$ cat config.mk
export PLATFORM = asap7
export DESIGN_NAME = td4x_cpu_core
export DESIGN_NICKNAME = d
export VERILOG_FILES = /design/src/rtl/td4x_pkg.sv /design/src/rtl/td4x_decoder.sv /design/src/rtl/td4x_cpu_core.sv
export SDC_FILE = /design/constraint.sdc
export NUM_CORES = 1
export LEC_CHECK = 0
export BUFFER_PORTS_ARGS = -buffer_cell BUFx4_ASAP7_75t_R
export CAP_MARGIN = 10
export CORE_ASPECT_RATIO = 0.75
export CORE_MARGIN = 1
export CORE_UTILIZATION = 30
export CORNER = TC
export CTS_CLUSTER_SIZE = 25
export DETAILED_ROUTE_END_ITERATION = 16
export PLACE_DENSITY_LB_ADDON = 0.05
export SYNTH_ARGS = -nofsm -noshare
export SYNTH_HDL_FRONTEND = slang
export SYNTH_SLANG_ARGS = --single-unit
$ cat constraint.sdc
# times in ps, capacitances in fF
create_clock -name clk -period 610 [get_ports clk]
set_input_delay 30.5 -clock clk [delete_from_list [all_inputs] [get_ports clk]]
set_output_delay 30.5 -clock clk [all_outputs]
set_load 10 [all_outputs]
$ cat src/rtl/td4x_pkg.sv
// Shared encodings for the td4x core: opcodes, ALU source select and run state.
package td4x_pkg;

  localparam logic [3:0] OP_ADDA  = 4'b0000;
  localparam logic [3:0] OP_MOVAB = 4'b0001;
  localparam logic [3:0] OP_INA   = 4'b0010;
  localparam logic [3:0] OP_MOVA  = 4'b0011;
  localparam logic [3:0] OP_MOVBA = 4'b0100;
  localparam logic [3:0] OP_ADDB  = 4'b0101;
  localparam logic [3:0] OP_INB   = 4'b0110;
  localparam logic [3:0] OP_MOVB  = 4'b0111;
  localparam logic [3:0] OP_SUBA  = 4'b1000;
  localparam logic [3:0] OP_OUTB  = 4'b1001;
  localparam logic [3:0] OP_HALT  = 4'b1010;
  localparam logic [3:0] OP_OUTI  = 4'b1011;
  localparam logic [3:0] OP_JZ    = 4'b1100;
  localparam logic [3:0] OP_JC    = 4'b1101;
  localparam logic [3:0] OP_JNC   = 4'b1110;
  localparam logic [3:0] OP_JMP   = 4'b1111;

  typedef enum logic [1:0] {SRC_A, SRC_B, SRC_IN, SRC_ZERO} src_sel_t;

  typedef enum logic {ST_RUN, ST_HALT} state_t;

endpackage

$ cat src/rtl/td4x_decoder.sv
// Combinational instruction decoder: picks the ALU source, the register to load
// and whether a jump is taken using the flags from before this instruction.
module td4x_decoder
  import td4x_pkg::*;
(
  input  logic [3:0] opcode,
  input  logic       cf,
  input  logic       zf,
  output src_sel_t   src_sel,
  output logic       ld_a,
  output logic       ld_b,
  output logic       ld_out,
  output logic       ld_pc,
  output logic       is_sub,
  output logic       is_halt
);

  always_comb begin
    src_sel = SRC_ZERO;
    ld_a    = 1'b0;
    ld_b    = 1'b0;
    ld_out  = 1'b0;
    ld_pc   = 1'b0;
    is_sub  = 1'b0;
    is_halt = 1'b0;
    case (opcode)
      OP_ADDA:  begin src_sel = SRC_A;  ld_a = 1'b1; end
      OP_MOVAB: begin src_sel = SRC_B;  ld_a = 1'b1; end
      OP_INA:   begin src_sel = SRC_IN; ld_a = 1'b1; end
      OP_MOVA:  ld_a = 1'b1;
      OP_MOVBA: begin src_sel = SRC_A;  ld_b = 1'b1; end
      OP_ADDB:  begin src_sel = SRC_B;  ld_b = 1'b1; end
      OP_INB:   begin src_sel = SRC_IN; ld_b = 1'b1; end
      OP_MOVB:  ld_b = 1'b1;
      OP_SUBA:  begin src_sel = SRC_A;  ld_a = 1'b1; is_sub = 1'b1; end
      OP_OUTB:  ld_out = 1'b1;
      OP_OUTI:  ld_out = 1'b1;
      OP_HALT:  is_halt = 1'b1;
      OP_JZ:    ld_pc = zf;
      OP_JC:    ld_pc = cf;
      OP_JNC:   ld_pc = ~cf;
      OP_JMP:   ld_pc = 1'b1;
      default:  ;
    endcase
  end

endmodule

$ cat src/rtl/td4x_cpu_core.sv
// Parametrised TD4-style accumulator core with fetch stall, HALT/resume and
// an output strobe. Holds the register file, ALU, PC and run/halt FSM.
module td4x_cpu_core
  import td4x_pkg::*;
#(
  parameter  int DW  = 4,
  parameter  int AW  = 4,
  localparam int IMW = (DW > AW) ? DW : AW,
  localparam int IW  = 4 + IMW
) (
  input  logic          clk,
  input  logic          rst,
  output logic [AW-1:0] address,
  input  logic [IW-1:0] data,
  input  logic          data_valid,
  input  logic [DW-1:0] port_i,
  output logic [DW-1:0] port_o,
  output logic          out_strobe,
  output logic          cf,
  output logic          zf,
  output logic          halted,
  input  logic          resume
);

  logic [3:0]    opcode;
  logic [IMW-1:0] imm;
  logic [DW-1:0] imm_dw;
  logic [DW-1:0] reg_a;
  logic [DW-1:0] reg_b;
  logic [DW-1:0] src;
  logic [DW:0]   alu_res;
  logic [AW-1:0] pc;
  logic [AW-1:0] pc_d;
  state_t        state;
  state_t        state_d;
  src_sel_t      src_sel;
  logic          ld_a, ld_b, ld_out, ld_pc, is_sub, is_halt;
  logic          exec;

  assign opcode  = data[IW-1:IMW];
  assign imm     = data[IMW-1:0];
  assign imm_dw  = imm[DW-1:0];
  assign exec    = (state == ST_RUN) && data_valid;
  assign address = pc;
  assign halted  = (state == ST_HALT);

  td4x_decoder u_decoder (
    .opcode (opcode),
    .cf     (cf),
    .zf     (zf),
    .src_sel(src_sel),
    .ld_a   (ld_a),
    .ld_b   (ld_b),
    .ld_out (ld_out),
    .ld_pc  (ld_pc),
    .is_sub (is_sub),
    .is_halt(is_halt)
  );

  always_comb begin
    src = '0;
    case (src_sel)
      SRC_A:   src = reg_a;
      SRC_B:   src = reg_b;
      SRC_IN:  src = port_i;
      default: src = '0;
    endcase
  end

  // Subtraction is two's-complement add, so carry-out doubles as "no borrow".
  always_comb begin
    if (is_sub)
      alu_res = {1'b0, reg_a} + {1'b0, ~imm_dw} + (DW+1)'(1);
    else
      alu_res = {1'b0, src} + {1'b0, imm_dw};
  end

  always_comb begin
    state_d = state;
    case (state)
      ST_RUN:  if (exec && is_halt) state_d = ST_HALT;
      ST_HALT: if (resume) state_d = ST_RUN;
      default: state_d = ST_RUN;
    endcase
  end

  // HALT parks the PC on its own address; resume then steps past it.
  always_comb begin
    pc_d = pc;
    if (state == ST_HALT) begin
      if (resume) pc_d = pc + AW'(1);
    end else if (data_valid) begin
      if (ld_pc)
        pc_d = imm[AW-1:0];
      else if (!is_halt)
        pc_d = pc + AW'(1);
    end
  end

  always_ff @(posedge clk) begin
    if (!rst) begin
      state      <= ST_RUN;
      pc         <= '0;
      reg_a      <= '0;
      reg_b      <= '0;
      port_o     <= '0;
      out_strobe <= 1'b0;
      cf         <= 1'b0;
      zf         <= 1'b0;
    end else begin
      state      <= state_d;
      pc         <= pc_d;
      out_strobe <= 1'b0;
      if (exec) begin
        cf <= alu_res[DW];
        zf <= (alu_res[DW-1:0] == '0);
        if (ld_a) reg_a <= alu_res[DW-1:0];
        if (ld_b) reg_b <= alu_res[DW-1:0];
        if (ld_out) begin
          port_o     <= (opcode == OP_OUTI) ? imm_dw : reg_b;
          out_strobe <= 1'b1;
        end
      end
    end
  end

endmodule

==> results.ini <==
[clock_network]
ctsHtreeMaxLevel=1
clockRootBuffer=BUFx2
cts_resized=0
clkTransAtPathRegs_ps=36
hold_buffers=0
clockBufferDepth=2
clock_sinks=20
clkLatencyLatePin_ps=47
cts_setup_buffers=0
numCtsBuffers=3
cts_tree=done

[drt]
vias=1706
dr.first_iter.drc_count=30
drcViolationCount=0
detail-route-antenna-nets=0
dr.pass1.iters=3
viasPerCell=6.66
post_drt_wl_per_cell_microns=1.98
wl_microns=508

[logic_synthesis]
syn_area_sq_um=21.9
yosysTopAreaCell=DFFHQNx1
yosys-top-cells-area=DFFHQNx1 (27%), OA211x2 (7.5%), INVx1 (5.6%), NAND2x1 (4.8%), AND3x1 (4.4%)
syn_nets=198
yosysWarningCount=1
ys_ff_latch=20
synth_top_area_frac=0.267
synth_cell_types=38
netlist_instances=179
ys_seq_area_frac=0.267
syn_area_per_cell_sq_um=0.122

[floorplan]
start_util=0.305
io_pins=28
die_h_microns=9.39
rows=27
core_area_sq_um=71.6
die_w_microns=11.9
die_area_sq_um=111

[sta]
hold_viol_final=0
skew_ps=4.58
rsz0062_at_grt=false
slew_headroom=0.782
period_share=0.538
setup_tns_ps=0
fin_crit_ps=328
maxSlewViolCount=0
setup_violations=0
fmax_ghz=3.05
tightest_slew_ps=69.6

[setup_path]
reg2reg_to=zf
endpoint_kind=flip-flop
criticalPathCategory=reg -> reg
ff2ff_path_depth=8
start_kind=flip-flop
cp.arrival_ps=366
r2r-start=reg_a[1]
worstPathMaxFanout=3
reg2reg_slack_ps=282
cp.required_ps=648

[pwr]
p_total_mw=0.0931
combPwrFrac=0.354
p_per_area_nw_per_um2=3620
seqPwrFrac=0.461
switching_share=0.343
clkPwrFrac=0.185
vdd_drop_max_uv=934
switchingPower_mw=0.0319
p_int_mw=0.0612
p_leak_nw=22.3

[hold_path]
whs_endpoint=halted
hold_start=resume
hold_class=in -> reg
min_path_cells=3

[layout]
mostFrequentLayoutCells=INVx1 (28), BUFx4 (27), DFFHQNx1 (20)
drive_gt1_frac=0.391
multi_input_area_sq_um=14.0
fin_nets=223
fin_util=0.359
area_delta_synth_final_pct=17.7
regArea_sq_um=5.83
diodes=0
n_fill_cell=371
final_common_cell=INVx1

[global_routing]
track_usage=0.0572
grt_max_degree=19
grt_overflow=0
grt_pass1_vias=1545
grt_pass1_wl_microns=793

[job]
cap_viol_max_count=0

[placed_design]
port_buffers=27
place.gp.congestion=0.545
dp.final_hpwl_microns=407

[run_status]
status=finished clean

[layout make-up]
| cell class | instances | area share |
|---|---|---|
| repair buffers | 27 | 0.107 |
| well taps | 54 | 0.0612 |
| multi-input cells | 122 | 0.544 |
| flip-flops and latches | 20 | 0.227 |
| inverters | 30 | 0.0521 |
| clock buffers | 3 | 0.00850 |
[worst max-delay path: stages (launching register included)]
cell      delay [ps]
DFFHQNx1          74
OR4x1             51
AND3x1            26
FAx1              27
XOR2x2            33
XNOR2x1           20
OA21x2            27
OR5x1             47
OAI21x1           13
[worst max-delay path by stage]
stage          slack, ps  end     start
6_report             282   zf  reg_a[1]
5_1_grt              275   zf  reg_a[1]
4_1_cts              281   zf  reg_a[1]
3_5_place_dp         257   zf   data[4]
3_3_place_gp         260   zf   data[4]
2_1_floorplan        293   zf  reg_a[1]
[cell usage after synthesis (all sizes together)]
library cell	n
OAI21	2
AOI211	1
NOR3	2
DFFHQN	20
OR4	11
OAI22	2
AO32	2
MAJ	1
OR2	1
AOI22	1
NOR2	4
AND4	1
XNOR2	5
INV	30
OA221	1
BUF	7
OR5	1
NAND2	12
AO22	7
AND3	13
OR3	5
AO21	11
AO31	2
XOR2	1
AO221	1
FA	3
OA21	5
OA211	14
AOI21	2
AND2	11
[sequential cells by signal (all words and copies together) (netlist names)]
| name | flops |
|---|---|
| address | 4 |
| port_o | 4 |
| reg_a | 4 |
| reg_b | 4 |
| cf | 1 |
| halted | 1 |
| out_strobe | 1 |
| zf | 1 |
[cells by family (layout without fill, tap and decap cells)]
logic type,after synthesis,after routing,synth area share
AOI/OAI and AO/OA,51,51,0.284
xor gates and xnor gates,6,6,0.0454
adders and majority gates,4,4,0.0340
buffers and inverters,37,60,0.0921
DFF,20,20,0.267
and+or+nand+nor,61,61,0.278
[through the flow]
stage / instances / worst slack (ps) / instance area [sq um] / hold slack (ps)
floorplan: 179 / 293 / 21.9 / 42.0
global placement: 253 / 260 / 25.5 / 63.6
detailed placement: 253 / 257 / 25.5 / 63.9
CTS: 256 / 281 / 25.7 / 10.6
global route: 256 / 275 / 25.7 / 10.4
finish: 256 / 282 / 25.7 / 12.6
[power groups by stage]
stage                     logic [mW]  registers (mW)  clock network, mW
after floorplan               0.0257          0.0444                  0
after global placement        0.0329          0.0448                  0
after detailed placement      0.0330          0.0447                  0
after CTS                     0.0331          0.0430             0.0177
after global routing          0.0343          0.0431             0.0186
final                         0.0330          0.0430             0.0172
[routing by layer]
metal | track usage | share of wire | wire length (microns) | vias to the layer above
M4 | 0.0146 | 0.065 | 33 | 18
M3 | 0.103 | 0.44 | 226 | 95
M6 | 0 | 0 | 0 | 0
M5 | 0.0198 | 0.043 | 22 | 0
M2 | 0.142 | 0.44 | 226 | 923
M7 | 0 | 0 | 0 | -
M1 | - | - | - | 670
No activity file was read; power rests on OpenSTA's default activity.
